===== config.mk =====
export PLATFORM = ihp-sg13g2
export DESIGN_NAME = ex_stage_flat
export DESIGN_NICKNAME = d
export VERILOG_FILES = /design/src/rtl/ex_stage_if.sv /design/src/rtl/ex_stage.sv /design/src/flat_wrapper.sv
export SDC_FILE = /design/constraint.sdc
export NUM_CORES = 1
export LEC_CHECK = 0
export ABC_CLOCK_PERIOD_IN_PS = 1800
export BUFFER_PORTS_ARGS = -buffer_cell sg13g2_buf_2
export CAP_MARGIN = 20
export CORE_UTILIZATION = 30
export DETAILED_ROUTE_END_ITERATION = 8
export PLACE_DENSITY = 0.58
export SYNTH_ARGS = -nofsm -noshare
export SYNTH_HDL_FRONTEND = slang
export SYNTH_SLANG_ARGS = --single-unit

===== constraint.sdc =====
create_clock -name vclk -period 1.8
set_input_delay 0 -clock vclk [all_inputs]
set_output_delay 0 -clock vclk [all_outputs]
set_load 0.005 [all_outputs]

===== src/rtl/ex_stage_if.sv =====
// Operation encodings and the ID/EX -> EX/MEM bundle for ex_stage.
// master drives the instruction side, slave is the execute stage.
package ex_pkg;
    localparam logic [7:0] op_null = 8'h00;
    localparam logic [7:0] op_add  = 8'h01;
    localparam logic [7:0] op_sub  = 8'h02;
    localparam logic [7:0] op_and  = 8'h03;
    localparam logic [7:0] op_or   = 8'h04;
    localparam logic [7:0] op_xor  = 8'h05;
    localparam logic [7:0] op_sll  = 8'h06;
    localparam logic [7:0] op_srl  = 8'h07;
    localparam logic [7:0] op_sra  = 8'h08;
    localparam logic [7:0] op_slt  = 8'h09;
    localparam logic [7:0] op_sltu = 8'h0a;
    localparam logic [7:0] op_div  = 8'h0b;
    localparam logic [7:0] op_divu = 8'h0c;
    localparam logic [7:0] op_rem  = 8'h0d;
    localparam logic [7:0] op_remu = 8'h0e;

    localparam logic [2:0] type_null  = 3'd0;
    localparam logic [2:0] type_logic = 3'd1;
    localparam logic [2:0] type_shift = 3'd2;
    localparam logic [2:0] type_arith = 3'd3;
    localparam logic [2:0] type_div   = 3'd4;
endpackage

interface ex_stage_if #(
    parameter int OP_W   = 8,
    parameter int TYPE_W = 3
);
    logic              flush;
    logic [OP_W-1:0]   op_i;
    logic [TYPE_W-1:0] type_i;
    logic [31:0]       reg1_i;
    logic [31:0]       reg2_i;
    logic              we_i;
    logic [4:0]        waddr_i;
    logic              we_o;
    logic [4:0]        waddr_o;
    logic [31:0]       wdata_o;
    logic              stall_req;

    modport master (
        output flush, op_i, type_i,
        output reg1_i, reg2_i,
        output we_i, waddr_i,
        input  we_o, waddr_o,
        input  wdata_o, stall_req
    );

    modport slave (
        input  flush, op_i, type_i,
        input  reg1_i, reg2_i,
        input  we_i, waddr_i,
        output we_o, waddr_o,
        output wdata_o, stall_req
    );
endinterface


===== src/rtl/ex_stage.sv =====
// Execute stage: combinational ALU plus iterative 32-step divider.
// Divider present only when EX_DIV_EN is defined.
module ex_stage
    import ex_pkg::*;
#(
    parameter int OP_W   = 8,
    parameter int TYPE_W = 3,
    parameter int XLEN   = 32
) (
    input logic      clk,
    input logic      rst,
    ex_stage_if.slave bus
);

    logic [XLEN-1:0] a;
    logic [XLEN-1:0] b;
    logic [4:0]      shamt;
    logic            ty_ok;

    assign a     = bus.reg1_i;
    assign b     = bus.reg2_i;
    assign shamt = bus.reg2_i[4:0];
    assign ty_ok = bus.type_i != TYPE_W'(type_null);

    logic is_add, is_sub, is_and, is_or, is_xor;
    logic is_sll, is_srl, is_sra, is_slt, is_sltu;
    logic is_div, is_divu, is_rem, is_remu;
    logic div_op;

    assign is_add  = bus.op_i == OP_W'(op_add);
    assign is_sub  = bus.op_i == OP_W'(op_sub);
    assign is_and  = bus.op_i == OP_W'(op_and);
    assign is_or   = bus.op_i == OP_W'(op_or);
    assign is_xor  = bus.op_i == OP_W'(op_xor);
    assign is_sll  = bus.op_i == OP_W'(op_sll);
    assign is_srl  = bus.op_i == OP_W'(op_srl);
    assign is_sra  = bus.op_i == OP_W'(op_sra);
    assign is_slt  = bus.op_i == OP_W'(op_slt);
    assign is_sltu = bus.op_i == OP_W'(op_sltu);
    assign is_div  = bus.op_i == OP_W'(op_div);
    assign is_divu = bus.op_i == OP_W'(op_divu);
    assign is_rem  = bus.op_i == OP_W'(op_rem);
    assign is_remu = bus.op_i == OP_W'(op_remu);

    assign div_op = (bus.type_i == TYPE_W'(type_div))
                  & (is_div | is_divu | is_rem | is_remu);

    logic [XLEN-1:0] alu_res;
    logic            alu_ok;

    always_comb begin
        alu_res = '0;
        alu_ok  = 1'b0;
        if (ty_ok) begin
            alu_ok = 1'b1;
            unique case (1'b1)
                is_add:  alu_res = a + b;
                is_sub:  alu_res = a - b;
                is_and:  alu_res = a & b;
                is_or:   alu_res = a | b;
                is_xor:  alu_res = a ^ b;
                is_sll:  alu_res = a << shamt;
                is_srl:  alu_res = a >> shamt;
                is_sra:  alu_res = $signed(a) >>> shamt;
                is_slt:  alu_res = {{(XLEN-1){1'b0}},
                                    $signed(a) < $signed(b)};
                is_sltu: alu_res = {{(XLEN-1){1'b0}}, a < b};
                default: alu_ok  = 1'b0;
            endcase
        end
    end

    logic            stall;
    logic            done;
    logic [XLEN-1:0] div_res;

`ifdef EX_DIV_EN
    localparam int CW = $clog2(XLEN);

    typedef enum logic [1:0] {
        S_IDLE,
        S_BUSY,
        S_DONE
    } div_st_t;

    div_st_t st, st_nxt;

    logic [XLEN-1:0] dvd, dsr, quo, rem;
    logic [CW-1:0]   cnt;
    logic            neg_q, neg_r;
    logic            sgn;
    logic            b_zero;
    logic [XLEN-1:0] abs_a, abs_b;
    logic [XLEN:0]   trial;
    logic [XLEN-1:0] q_out, r_out;

    assign sgn    = is_div | is_rem;
    assign b_zero = b == '0;
    assign abs_a  = (sgn && a[XLEN-1]) ? -a : a;
    assign abs_b  = (sgn && b[XLEN-1]) ? -b : b;
    assign trial  = {rem, dvd[XLEN-1]} - {1'b0, dsr};

    always_ff @(posedge clk) begin
        if (rst)
            st <= S_IDLE;
        else
            st <= st_nxt;
    end

    always_comb begin
        st_nxt = st;
        unique case (st)
            S_IDLE:
                if (!bus.flush && div_op)
                    st_nxt = b_zero ? S_DONE : S_BUSY;
            S_BUSY:
                if (bus.flush)
                    st_nxt = S_IDLE;
                else if (cnt == CW'(XLEN-1))
                    st_nxt = S_DONE;
            S_DONE:
                st_nxt = S_IDLE;
            default:
                st_nxt = S_IDLE;
        endcase
    end

    // Divide by zero preloads the RISC-V result so DONE needs no special case.
    always_ff @(posedge clk) begin
        if (rst) begin
            dvd   <= '0;
            dsr   <= '0;
            quo   <= '0;
            rem   <= '0;
            cnt   <= '0;
            neg_q <= 1'b0;
            neg_r <= 1'b0;
        end else if (st == S_IDLE && st_nxt != S_IDLE) begin
            dvd   <= abs_a;
            dsr   <= abs_b;
            quo   <= b_zero ? '1 : '0;
            rem   <= b_zero ? abs_a : '0;
            cnt   <= '0;
            neg_q <= sgn & (a[XLEN-1] ^ b[XLEN-1]) & ~b_zero;
            neg_r <= sgn & a[XLEN-1];
        end else if (st == S_BUSY && !bus.flush) begin
            dvd <= {dvd[XLEN-2:0], 1'b0};
            cnt <= cnt + 1'b1;
            if (!trial[XLEN]) begin
                rem <= trial[XLEN-1:0];
                quo <= {quo[XLEN-2:0], 1'b1};
            end else begin
                rem <= {rem[XLEN-2:0], dvd[XLEN-1]};
                quo <= {quo[XLEN-2:0], 1'b0};
            end
        end
    end

    assign q_out   = neg_q ? -quo : quo;
    assign r_out   = neg_r ? -rem : rem;
    assign div_res = (is_rem | is_remu) ? r_out : q_out;
    assign done    = st == S_DONE;
    assign stall   = (st == S_IDLE && div_op)
                   || st == S_BUSY;
`else
    logic unused_div;

    assign unused_div = clk ^ div_op ^ is_divu ^ is_remu;
    assign div_res    = '0;
    assign done       = 1'b0;
    assign stall      = 1'b0;
`endif

    always_comb begin
        bus.stall_req = 1'b0;
        bus.we_o      = 1'b0;
        bus.wdata_o   = '0;
        bus.waddr_o   = rst ? 5'd0 : bus.waddr_i;
        if (!rst && !bus.flush) begin
            bus.stall_req = stall;
            if (done) begin
                bus.we_o    = bus.we_i;
                bus.wdata_o = div_res;
            end else if (!stall && alu_ok) begin
                bus.we_o    = bus.we_i;
                bus.wdata_o = alu_res;
            end
        end
    end

endmodule


===== src/flat_wrapper.sv =====
// flat-port wrapper written by rule: the top's interface ports become plain ports
module ex_stage_flat import ex_pkg::*;
#(
    parameter int OP_W   = 8,
    parameter int TYPE_W = 3,
    parameter int XLEN   = 32
)
  (clk, rst, bus_flush, bus_op_i, bus_type_i, bus_reg1_i, bus_reg2_i, bus_we_i, bus_waddr_i, bus_we_o, bus_waddr_o, bus_wdata_o, bus_stall_req);
  ex_stage_if #(.OP_W(OP_W), .TYPE_W(TYPE_W)) bus_i ();
  input logic clk;
  input logic rst;
  input wire logic [$bits(bus_i.flush)-1:0] bus_flush;
  input wire logic [$bits(bus_i.op_i)-1:0] bus_op_i;
  input wire logic [$bits(bus_i.type_i)-1:0] bus_type_i;
  input wire logic [$bits(bus_i.reg1_i)-1:0] bus_reg1_i;
  input wire logic [$bits(bus_i.reg2_i)-1:0] bus_reg2_i;
  input wire logic [$bits(bus_i.we_i)-1:0] bus_we_i;
  input wire logic [$bits(bus_i.waddr_i)-1:0] bus_waddr_i;
  output wire logic [$bits(bus_i.we_o)-1:0] bus_we_o;
  output wire logic [$bits(bus_i.waddr_o)-1:0] bus_waddr_o;
  output wire logic [$bits(bus_i.wdata_o)-1:0] bus_wdata_o;
  output wire logic [$bits(bus_i.stall_req)-1:0] bus_stall_req;
  assign bus_i.flush = bus_flush;
  assign bus_i.op_i = bus_op_i;
  assign bus_i.type_i = bus_type_i;
  assign bus_i.reg1_i = bus_reg1_i;
  assign bus_i.reg2_i = bus_reg2_i;
  assign bus_i.we_i = bus_we_i;
  assign bus_i.waddr_i = bus_waddr_i;
  assign bus_we_o = bus_i.we_o;
  assign bus_waddr_o = bus_i.waddr_o;
  assign bus_wdata_o = bus_i.wdata_o;
  assign bus_stall_req = bus_i.stall_req;
  ex_stage #(.OP_W(OP_W), .TYPE_W(TYPE_W), .XLEN(XLEN)) u_core (.clk(clk), .rst(rst), .bus(bus_i));
endmodule

# Yosys cells after proc, flatten, opt, wreduce, memory -nomap -nowiden
# Index checks and enable logic that the tools add are counted.
[classes] mux=9 reduce_logical=5 n_addsub=2 n_lt_le_gt_ge=2 n_eq_ne=10 n_shift=3 bitwise=3
[op_table] op="one-hot mux 32 bit (10 select lines)" count=1
[op_table] op="2-to-1 mux 32 bit" count=3
[op_table] op="less-than comparator 32 bit" count=2
[op_table] op="adder 32 bit" count=1
[op_table] op="AND 32 bit" count=1
[op_table] op="equality test 8 x 3 -> 1 bit (second input constant)" count=4
[op_table] op="bitwise OR 32 bit" count=1
[op_table] op="left shift 32 x 5 -> 32 bit" count=1
[op_table] op="right shift 32 x 5 -> 32 bit" count=1
[op_table] op=">>> shifter 32 x 5 -> 32 bit" count=1
[op_table] op="subtractor 32 bit" count=1
[op_table] op="XOR 32 bit" count=1
[op_table] op="equality test 8 x 4 -> 1 bit (second input constant)" count=3
[op_table] op="equality test 8 x 2 -> 1 bit (second input constant)" count=2
[op_table] op="OR reduction 10 bit" count=1
[op_table] op="equality test 8 x 1 -> 1 bit (second input constant)" count=1
[op_table] op="2-to-1 mux 5 bit" count=1
[op_table] op="2-to-1 mux 1 bit" count=4
[op_table] op="nonzero test 3 bit" count=1
[op_table] op="zero test 1 bit" count=2
[op_table] op="logical AND 1 bit" count=1
[word_totals] inputBits=84 reg_bits=0

# Longest topological paths before layout
# Gate-level depths: netlist (run 1).
[depth] depth_word=6 depth_mapped=19 depth_no_buf=14

# Least setup slack after synthesis (run 1)
# Ideal clock, no wire load.
[synth_path] path_type="input to output" startpoint="input port bus_reg2_i[0]" endpoint="output port bus_wdata_o[31]" t_arrival_ns=1.864 cell_stages=18 t_required_ns=1.800 path_slack_ns=-0.064 path_cell_list="buf_16 > nor2b_2 > a221oi_1 > a221oi_1 > buf_4 > and2_2 > nor4_2 > nor2_2 > o21ai_1 > a21o_2 > buf_8 > a221oi_1 > nor3_2 > a21o_2 > buf_8 > and4_1 > nor2_1 > a21oi_2"
[synth_via] elab_chain_cells=5 elab_cells_between_ends=9
[synth_lines] item="from (decl)" line_no="flat_wrapper.sv:16" source="input wire logic [$bits(bus_i.reg2_i)-1:0] bus_reg2_i;"
[synth_lines] item="subtractor 32 bit, or another cell as far along" line_no="ex_stage.sv:58" source="is_sub: alu_res = a - b;"
[synth_lines] item="one-hot mux 32 bit (10 select lines) *" line_no="ex_stage.sv:56" source="unique case (1'b1)"
[synth_lines] item="2-to-1 mux 32 bit *" line_no="ex_stage.sv:54" source="if (ty_ok) begin"
[synth_lines] item="2-to-1 mux 32 bit *" line_no="ex_stage.sv:184" source="end else if (!stall && alu_ok) begin"
[synth_lines] item="2-to-1 mux 32 bit *" line_no="ex_stage.sv:179" source="if (!rst && !bus.flush) begin"
[synth_lines] item="to (decl)" line_no="flat_wrapper.sv:21" source="output wire logic [$bits(bus_i.wdata_o)-1:0] bus_wdata_o;"
# Every way passes the cells marked *; elsewhere a longest branch is shown, timed or not.

# Worst setup path in the final report (run 1)
[layout_path] startpoint="input port bus_reg2_i[0]" endpoint="output port bus_wdata_o[30]"
# Same word-level chain as after synthesis.

==> run_results.csv, run 1 <==
group,metric,value,unit
power,pwr-share-seq,0,%
synthesis,synthesis.instances,1459,
routing,post_drt_via_cell_ratio,6.30,
timing,finalSetupViolCount,22,
routing,antenna_left,0,
synthesis,post_synth_cell_types,39,
cells_and_area,finish.utilization,38.1,%
placed_design,placement.io_buffers,121,
power,power_combinational,1.78,mW
power,seq-power,0,mW
global_routing,first_global_vias,11300,
floorplanning,initial_core_util,30.6,%
worst_setup_path,criticalPathCategory,"in -> out",
floorplanning,io_pins,123,
power,power.leakage,1870,nW
timing,post-route-period-util,131,%
cells_and_area,fillerInstances,3316,
global_routing,gr-total-overflow,0,
global_routing,wire_length_of_the_first_global_routing_pass,75500,um
cells_and_area,synthToLayoutAreaGrowth,24.5,%
routing,drt-wirelength-per-cell,27.2,um
timing,final.min_clock_period,2.35,ns
cells_and_area,antennaDiodeCount,0,
placed_design,detailed_place_hpwl,42700,um
power,p_comb_share,99.9,%
placed_design,gpl.final_weighted_congestion,0.581,
worst_setup_path,timing.critical_path.required,1.80,ns
cells_and_area,multi_input_area,12800,sq um
hold_path,timing.hold.worst.class,"in -> out",
floorplanning,n_tap_cell,0,
power,biggest_power_consumer_among_the_groups,"combinational cells",
worst_setup_path,timing.critical_path.to_type,"output port",
timing,max_freq,425,MHz
worst_setup_path,crit_arrival,2.35,ns
synthesis,post_syn_nets,1543,
run,drv.max_cap_violation_count,0,
hold_path,holdPathStages,3,
routing,dr.first_iter.drc_count,796,
synthesis,syn_avg_cell_area,9.87,sq um
cells_and_area,fraction_of_final_layout_cells_sized_beyond_drive_strength_1,15.9,%
power,cellInternalPower,0.810,mW
worst_setup_path,timing.critical_path.fanout_max,3,
cells_and_area,nFlopsAndLatches,0,
floorplanning,core,47100,sq um
timing,post-route-worst-setup-slack,-0.551,ns
cells_and_area,finish.net_count,1925,
timing,max_slew.worst_pin.slew,0.305,ns
floorplanning,die_area,64600,sq um
hold_path,hold_end,"bus_waddr_o[1]",
timing,timing_max_transition_violations_final,0,
global_routing,antenna_found_initial,0,
status,run_status,"finished with violations",
routing,postRouteWirelength,50100,um
synthesis,seq_area_frac_synth,0,%
timing,timing_hold_violations_final,0,
clock_network,cts_hold_buffers,0,
cells_and_area,clock_buffers,0,
timing,worst_slew_margin_rel,87.9,%
power,power.ir.vdd_worst,1.73,mV
timing,pins_over_their_fanout_limit,0,
hold_path,timing.hold.worst.start,"bus_waddr_i[1]",
routing,drt-pass1-iter-count,5,
global_routing,largest_net_degree_at_the_start_of_global_routing,9,
power,netSwitchingFraction,54.3,%
timing,fin_hold_ws,0.195,ns
routing,dr_total_vias,11600,
global_routing,grt_resource_usage_total,9.80,%
worst_setup_path,critical_path_start_type,"primary input",
power,p_sw,0.966,mW
cells_and_area,area.sequential,0,sq um
routing,number_of_design_rule_violations_left_after_detail_routing,0,
timing,grt_setup_unrepaired,"true",
synthesis,post_synth_instance_area,14400,sq um
floorplanning,rows,57,
status,violations_in_the_final_reports,"negative setup slack",
floorplanning,dieHeight,254,um
power,power-per-cell-area,99.2,nW/um^2
floorplanning,die_width,254,um
synthesis,yosysWarningCount,1,
## per-layer routing
layer / vias to the layer above / routed length, um / track usage, %
Metal1: 5771 / - / -
Metal5: - / 34 / 0
Metal2: 5335 / 24400 / 23.8
Metal3: 484 / 22600 / 16.0
Metal4: 4 / 3090 / 0.268
## cell usage in the layout, fill, tap and decap left out, drive strengths merged
cell	count
a22oi	40
a21oi	161
mux2	107
o21ai	160
nand3b	2
buf	564
xor2	23
a221oi	58
nand4	4
a21o	29
nand3	32
or4	2
nor2b	64
inv	61
tielo	1
nand2b	37
nor3	39
and3	14
nor4	10
xnor2	40
and4	1
or3	8
or2	17
nand2	126
mux4	2
and2	33
nor2	204
## critical path, stage by stage
cell             delay, ns
sg13g2_buf_16         0.06
sg13g2_a21o_1         0.12
sg13g2_a221oi_1       0.25
sg13g2_o21ai_1        0.11
sg13g2_buf_2          0.11
sg13g2_nand3_1        0.08
sg13g2_a221oi_1       0.09
sg13g2_buf_2          0.13
sg13g2_buf_8          0.09
sg13g2_o21ai_1        0.17
sg13g2_buf_1          0.12
sg13g2_a21oi_2        0.08
sg13g2_o21ai_1        0.07
sg13g2_nand3_1        0.16
sg13g2_o21ai_1        0.08
sg13g2_nand4_1        0.16
sg13g2_xnor2_1        0.12
sg13g2_a221oi_1       0.18
sg13g2_a21oi_1        0.09
sg13g2_buf_2          0.09
## cell usage after synthesis (all sizes together), types with 4 or more instances
cell | instances | area (sq um)
nor3 | 39 | 368
mux2 | 107 | 1940
o21ai | 160 | 1450
xnor2 | 40 | 581
nor2 | 204 | 1480
and3 | 14 | 178
or2 | 17 | 154
nor2b | 64 | 584
xor2 | 23 | 334
a22oi | 40 | 434
nand2 | 126 | 914
and2 | 33 | 301
nor4 | 10 | 142
buf | 184 | 1590
a221oi | 58 | 842
nand3 | 32 | 290
nand4 | 4 | 43.5
a21oi | 161 | 1470
or3 | 8 | 102
inv | 61 | 336
a21o | 29 | 372
nand2b | 37 | 336
## power by group through the flow
stage | combinational (mW) | sequential (mW) | clock [mW]
3_5_place_dp | 1.61 | 0 | 0
4_1_cts | 1.68 | 0 | 0
3_3_place_gp | 1.59 | 0 | 0
5_1_grt | 1.94 | 0 | 0
2_1_floorplan | 1.11 | 0 | 0
## logic make-up after synthesis
kind of cell	synth area share [%]
AND/OR/NAND/NOR	34.5
XOR/XNOR	6.35
multiplexers	14.0
other	0.0504
buffers and inverters	13.3
AO/OA/AOI/OAI	31.7
## worst max-delay path by stage
stage / start / cells after the start / endpoint
detailed placement: bus_reg1_i[0] / 18 / bus_wdata_o[30]
finish: bus_reg2_i[0] / 20 / bus_wdata_o[30]
floorplan: bus_reg2_i[0] / 18 / bus_wdata_o[0]
global route: bus_reg2_i[0] / 20 / bus_wdata_o[30]
CTS: bus_reg1_i[0] / 17 / bus_wdata_o[30]
global placement: bus_reg2_i[0] / 18 / bus_wdata_o[30]
## area by class of cell
class | instances | area share [%]
Inverter | 61 | 1.90
Multi-Input combinational cell | 1213 | 71.2
Tie cell | 1 | 0.0405
Timing Repair Buffer | 564 | 26.9
## repair_timing
item	in CTS	in global routing
pin swaps	48	75
gates resized for setup	46	83
endpoints found under the setup margin	32	31
setup buffers	63	29
## per-stage QoR
step | total power, mW | setup WS, ns | std cells | cell area, sq um | TNS, ns
global route | 1.94 | -0.689 | 1839 | 17900 | -9.73
CTS | 1.68 | -0.475 | 1839 | 17600 | -6.32
global placement | 1.59 | -0.549 | 1791 | 17000 | -7.19
floorplan | 1.11 | -0.0315 | 1459 | 14400 | -0.0517
detailed placement | 1.61 | -0.560 | 1791 | 17000 | -8.18
finish | 1.78 | -0.551 | 1839 | 17900 | -5.95
(Power assumes the default switching activity.)
==> run 2, diff against run 1 <==
Settings changed: SETUP_SLACK_MARGIN from default to 0.05.
==> run_results.csv, run 2 (synthesis results as in run 1) <==
group,metric,value,unit
power,power.ir.vdd_worst,2.15,mV
worst_setup_path,timing.critical_path.required,1.80,ns
timing,final.min_clock_period,2.27,ns
routing,antenna_left,0,
status,run_status,"finished with violations",
global_routing,antenna_found_initial,0,
worst_setup_path,slowest_delay,0.24,ns
placed_design,detailed_place_hpwl,42400,um
cells_and_area,clock_buffers,0,
routing,post_drt_via_cell_ratio,6.38,
power,biggest_power_consumer_among_the_groups,"combinational cells",
power,p_comb_share,99.9,%
status,violations_in_the_final_reports,"negative setup slack",
floorplanning,io_pins,123,
timing,max_freq,440,MHz
run,drv.max_cap_violation_count,0,
power,power-per-cell-area,98.5,nW/um^2
global_routing,first_global_vias,11200,
clock_network,cts_hold_buffers,0,
routing,highest_layer,"Metal5",
worst_setup_path,timing.critical_path.to_type,"output port",
routing,metal3_length,22300,um
worst_setup_path,timing.critical_path.slowest_stage_cell,"sg13g2_a221oi_1",
global_routing,grt_resource_usage_total,9.76,%
placed_design,placement.io_buffers,121,
timing,post-route-worst-setup-slack,-0.471,ns
floorplanning,n_tap_cell,0,
worst_setup_path,timing.critical_path.fanout_max,5,
floorplanning,initial_core_util,30.6,%
worst_setup_path,timing.critical_path.cells,"buf_16 -> a21o_1 -> a221oi_1 -> o21ai_1 -> nand3_1 -> buf_4 -> a221oi_1 -> buf_2 -> o21ai_1 -> buf_2 -> a21oi_1 -> o21ai_1 -> nand3_1 -> o21ai_1 -> nand4_1 -> xnor2_1 -> a221oi_1 -> a21oi_1 -> buf_2",
timing,finalSetupViolCount,31,
routing,dr.first_iter.drc_count,980,
routing,postRouteWirelength,49900,um
timing,pins_over_their_fanout_limit,0,
worst_setup_path,critPathBufInv,5,
worst_setup_path,timing.critical_path.mode_cell,"sg13g2_o21ai_1",
power,cellInternalPower,0.818,mW
timing,grt_setup_unrepaired,"true",
routing,drt-wirelength-per-cell,26.9,um
routing,detail_route.wirelength.metal2,23900,um
timing,timing_hold_violations_final,0,
timing,timing_max_transition_violations_final,0,
timing,post-route-period-util,126,%
timing,worst_slew_margin_rel,87.4,%
cells_and_area,fraction_of_final_layout_cells_sized_beyond_drive_strength_1,15.4,%
routing,dr_total_vias,11800,
global_routing,gr-total-overflow,0,
cells_and_area,design_area,18100,sq um
routing,number_of_design_rule_violations_left_after_detail_routing,0,
placed_design,place_area,17000,sq um
power,power.leakage,1850,nW
floorplanning,rows,57,
floorplanning,dieHeight,254,um
placed_design,gpl.final_weighted_congestion,0.563,
floorplanning,die_width,254,um
cells_and_area,synthToLayoutAreaGrowth,26.0,%
worst_setup_path,critical_path.top_delay_family,"compound AO/OA/AOI/OAI gates",
global_routing,wire_length_of_the_first_global_routing_pass,75300,um
cells_and_area,most-common-layout-cells,"sg13g2_buf_1, sg13g2_nor2_1, sg13g2_buf_2",
global_routing,largest_net_degree_at_the_start_of_global_routing,9,
cells_and_area,finish.net_count,1938,
routing,routed-wl-metal4,3590,um
power,power_combinational,1.79,mW
worst_setup_path,criticalPathCategory,"in -> out",
cells_and_area,nFlopsAndLatches,0,
worst_setup_path,critical_path_start_type,"primary input",
hold_path,timing.hold.worst.class,"in -> out",
cells_and_area,layout_commonest_cell,"sg13g2_buf_1",
routing,drt-pass1-iter-count,5,
power,seq-power,0,mW
cells_and_area,antennaDiodeCount,0,
worst_setup_path,crit_arrival,2.27,ns
cells_and_area,area.sequential,0,sq um
floorplanning,core,47100,sq um
power,p_sw,0.967,mW
power,total_power,1.79,mW
timing,max_slew.worst_pin.slew,0.316,ns
power,pwr-share-seq,0,%
floorplanning,die_area,64600,sq um
power,netSwitchingFraction,54.1,%
## run 2: cell types whose count changed in the layout (fill, tap and decap cells not counted), moves of 2 or more
cell / change
sg13g2_nor2b_2: +7
sg13g2_mux2_2: +4
sg13g2_nor2b_1: -7
sg13g2_buf_4: -2
sg13g2_inv_2: -2
sg13g2_buf_16: +2
sg13g2_buf_1: +25
sg13g2_mux2_1: -4
sg13g2_nor2_2: -7
sg13g2_inv_1: +2
sg13g2_buf_8: +4
sg13g2_nor2_1: +7
sg13g2_buf_2: -16
## run 2: layer usage
| layer | up-vias | global-route usage [%] |
|---|---|---|
| Metal5 | - | 0 |
| Metal4 | 12 | 0.275 |
| Metal3 | 547 | 15.6 |
| Metal2 | 5455 | 24.0 |
| Metal1 | 5804 | - |
## run 2: layout make-up
type,instances,area [sq um]
fill,3362,28900
timing repair buffer,577,5010
inverter,61,337
multi-input combinational,1213,12800
tie,1,7.26
## run 2: path summary, 6_finish.rpt
check | startpoint | end | slack, ns | depth (start not counted)
worst max-delay path | bus_reg2_i[0] | bus_wdata_o[30] | -0.47 | 19
worst min-delay path | bus_waddr_i[2] | bus_waddr_o[2] | 0.19 | 3
## run 2: power by group through the flow
| stage | sequential (mW) | clock (mW) | combinational (mW) |
|---|---|---|---|
| global route | 0 | 0 | 1.95 |
| CTS | 0 | 0 | 1.70 |
| detailed placement | 0 | 0 | 1.60 |
| global placement | 0 | 0 | 1.58 |
| floorplan | 0 | 0 | 1.11 |
## run 2: per-stage QoR
| step | setup WS, ns | setup TNS (ns) | hold WS [ns] | util (%) | std cells |
|---|---|---|---|---|---|
| 2_1_floorplan | -0.0315 | -0.0517 | 0.0606 | - | 1459 |
| 3_3_place_gp | -0.492 | -7.08 | 0.192 | 36.2 | 1792 |
| 3_5_place_dp | -0.516 | -7.67 | 0.196 | 36.2 | 1792 |
| 4_1_cts | -0.431 | -4.57 | 0.196 | 37.8 | 1840 |
| 5_1_grt | -0.733 | -12.29 | 0.201 | 38.6 | 1852 |
| 6_report | -0.471 | -6.79 | 0.194 | 38.6 | 1852 |
## run 2: repair_timing
item / CTS / global route
endpoints found under the setup margin: 32 / 32
pin swaps: 51 / 56
resized for setup: 68 / 55
setup buffers: 59 / 17
==> run 3, diff against run 2 <==
Settings changed: CORE_UTILIZATION 30 to 40, PLACE_DENSITY 0.58 to 0.7.
==> run_results.csv, run 3 (synthesis results as in run 1) <==
group,metric,value,unit
status,run_status,"finished with violations",
status,violations_in_the_final_reports,"negative setup slack",
global_routing,grt_resource_usage_total,12.3,%
floorplanning,core,35000,sq um
cells_and_area,fillerInstances,2262,
worst_setup_path,timing.critical_path.cells,"buf_2 -> or2_1 -> o21ai_1 -> nor4_2 -> buf_2 -> nand3_1 -> a221oi_1 -> buf_2 -> buf_1 -> buf_8 -> o21ai_1 -> a21o_1 -> o21ai_1 -> a21o_1 -> nor2b_2 -> a22oi_1 -> a21o_1 -> a21oi_2 -> buf_2",
floorplanning,rows,49,
worst_setup_path,timing.critical_path.mode_cell,"sg13g2_buf_2",
timing,max_freq,449,MHz
timing,final.min_clock_period,2.23,ns
global_routing,wire_length_of_the_first_global_routing_pass,75100,um
worst_setup_path,criticalPathCategory,"in -> out",
floorplanning,dieHeight,225,um
routing,drt-wirelength-per-cell,25.7,um
placed_design,detailed_place_hpwl,40700,um
power,power_combinational,1.83,mW
global_routing,antenna_found_initial,0,
global_routing,largest_net_degree_at_the_start_of_global_routing,9,
routing,drt-pass1-iter-count,5,
cells_and_area,synthToLayoutAreaGrowth,28.5,%
floorplanning,die_area,50500,sq um
run,drv.max_cap_violation_count,0,
power,power.leakage,1110,nW
power,power.ir.vdd_worst,1.67,mV
placed_design,place_area,17400,sq um
floorplanning,initial_core_util,41.1,%
timing,max_slew.worst_pin.slew,0.312,ns
timing,worst_slew_margin_rel,87.5,%
global_routing,first_global_vias,11500,
cells_and_area,nFlopsAndLatches,0,
power,pwr-share-seq,0,%
floorplanning,n_tap_cell,0,
routing,dr.first_iter.drc_count,1126,
placed_design,dp_worst_setup_slack,-0.391,ns
timing,finalSetupViolCount,20,
worst_setup_path,slowest_delay,0.20,ns
worst_setup_path,crit_arrival,2.23,ns
global_routing,gr-total-overflow,0,
power,p_comb_share,100.0,%
timing,post-route-worst-setup-slack,-0.426,ns
cells_and_area,antennaDiodeCount,0,
power,p_sw,0.981,mW
power,seq-power,0,mW
timing,timing_max_transition_violations_final,0,
cells_and_area,layout_commonest_cell,"sg13g2_buf_1",
routing,dr_total_vias,12300,
cells_and_area,design_area,18500,sq um
floorplanning,die_width,225,um
power,biggest_power_consumer_among_the_groups,"combinational cells",
cells_and_area,area.sequential,0,sq um
worst_setup_path,timing.critical_path.required,1.80,ns
cells_and_area,fraction_of_final_layout_cells_sized_beyond_drive_strength_1,14.6,%
routing,antenna_left,0,
timing,grt_setup_unrepaired,"true",
routing,postRouteWirelength,48900,um
cells_and_area,clock_buffers,0,
cells_and_area,most-common-layout-cells,"sg13g2_buf_1, sg13g2_nor2_1, sg13g2_buf_2",
timing,timing_hold_violations_final,0,
routing,post_drt_via_cell_ratio,6.45,
cells_and_area,finish.net_count,1989,
worst_setup_path,timing.critical_path.fanout_max,6,
power,total_power,1.83,mW
placed_design,placement.io_buffers,121,
power,cellInternalPower,0.845,mW
cells_and_area,finish.utilization,52.8,%
timing,pins_over_their_fanout_limit,0,
worst_setup_path,timing.critical_path.to_type,"output port",
timing,post-route-period-util,124,%
power,netSwitchingFraction,53.7,%
routing,number_of_design_rule_violations_left_after_detail_routing,0,
worst_setup_path,critical_path_start_type,"primary input",
placed_design,gpl.final_weighted_congestion,0.615,
worst_setup_path,timing.critical_path.slowest_stage_cell,"sg13g2_a221oi_1",
power,power-per-cell-area,98.8,nW/um^2
floorplanning,io_pins,123,
hold_path,timing.hold.worst.class,"in -> out",
-- run 3: cell types whose count changed in the layout (fill, tap and decap cells not counted), moves of 3 or more --
cell,change
sg13g2_a21oi_1,-3
sg13g2_nor2b_2,-11
sg13g2_nor2_2,+4
sg13g2_a21oi_2,+3
sg13g2_buf_1,+53
sg13g2_nor2b_1,+11
sg13g2_mux2_1,+5
sg13g2_nor2_1,-4
sg13g2_mux2_2,-5
-- run 3: stage by stage --
step | instances | setup TNS, ns | hold slack [ns]
after detailed placement | 1848 | -6.21 | 0.192
after CTS | 1903 | -4.11 | 0.193
after global placement | 1848 | -5.00 | 0.192
after global routing | 1903 | -8.34 | 0.199
after floorplan | 1459 | -0.0517 | 0.0606
final | 1903 | -4.66 | 0.191
-- run 3: metal layers --
metal / up-vias / global-route usage, % / wire, um
Metal5: - / 0 / 156
Metal4: 15 / 0.997 / 5010
Metal3: 785 / 19.2 / 21500
Metal2: 5557 / 30.3 / 22200
Metal1: 5913 / - / -
-- run 3: path summary, 6_finish.rpt --
check | startpoint | to | slack, ns | cells past startpoint
min | bus_waddr_i[3] | bus_waddr_o[3] | 0.19 | 3
max | bus_reg2_i[9] | bus_wdata_o[20] | -0.43 | 19
-- run 3: critical path, delay by kind of cell --
family | cells | cell delay [ns]
compound gates | 9 | 1.10
simple gates | 4 | 0.54
buf+inv | 6 | 0.60
-- run 3: timing repair --
item / 4_1_cts / 5_1_grt
resized for setup: 56 / 68
pin swaps: 65 / 74
setup buffers: 82 / 29
setup endpoints to repair: 32 / 31
hold buffers: 0 / 0
-- run 3: power groups by stage --
stage / sequential, mW / clock [mW] / combinational, mW
after global routing: 0 / 0 / 1.98
after CTS: 0 / 0 / 1.72
after detailed placement: 0 / 0 / 1.63
after global placement: 0 / 0 / 1.59
after floorplan: 0 / 0 / 1.11
-- run 3: final cells by class --
class              instances  area (sq um)  share of cell area [%]
repair buffers           628          5370                    29.0
multi-input cells       1213         12800                    69.1
inverters                 61           339                    1.83
tie cells                  1          7.26                  0.0392
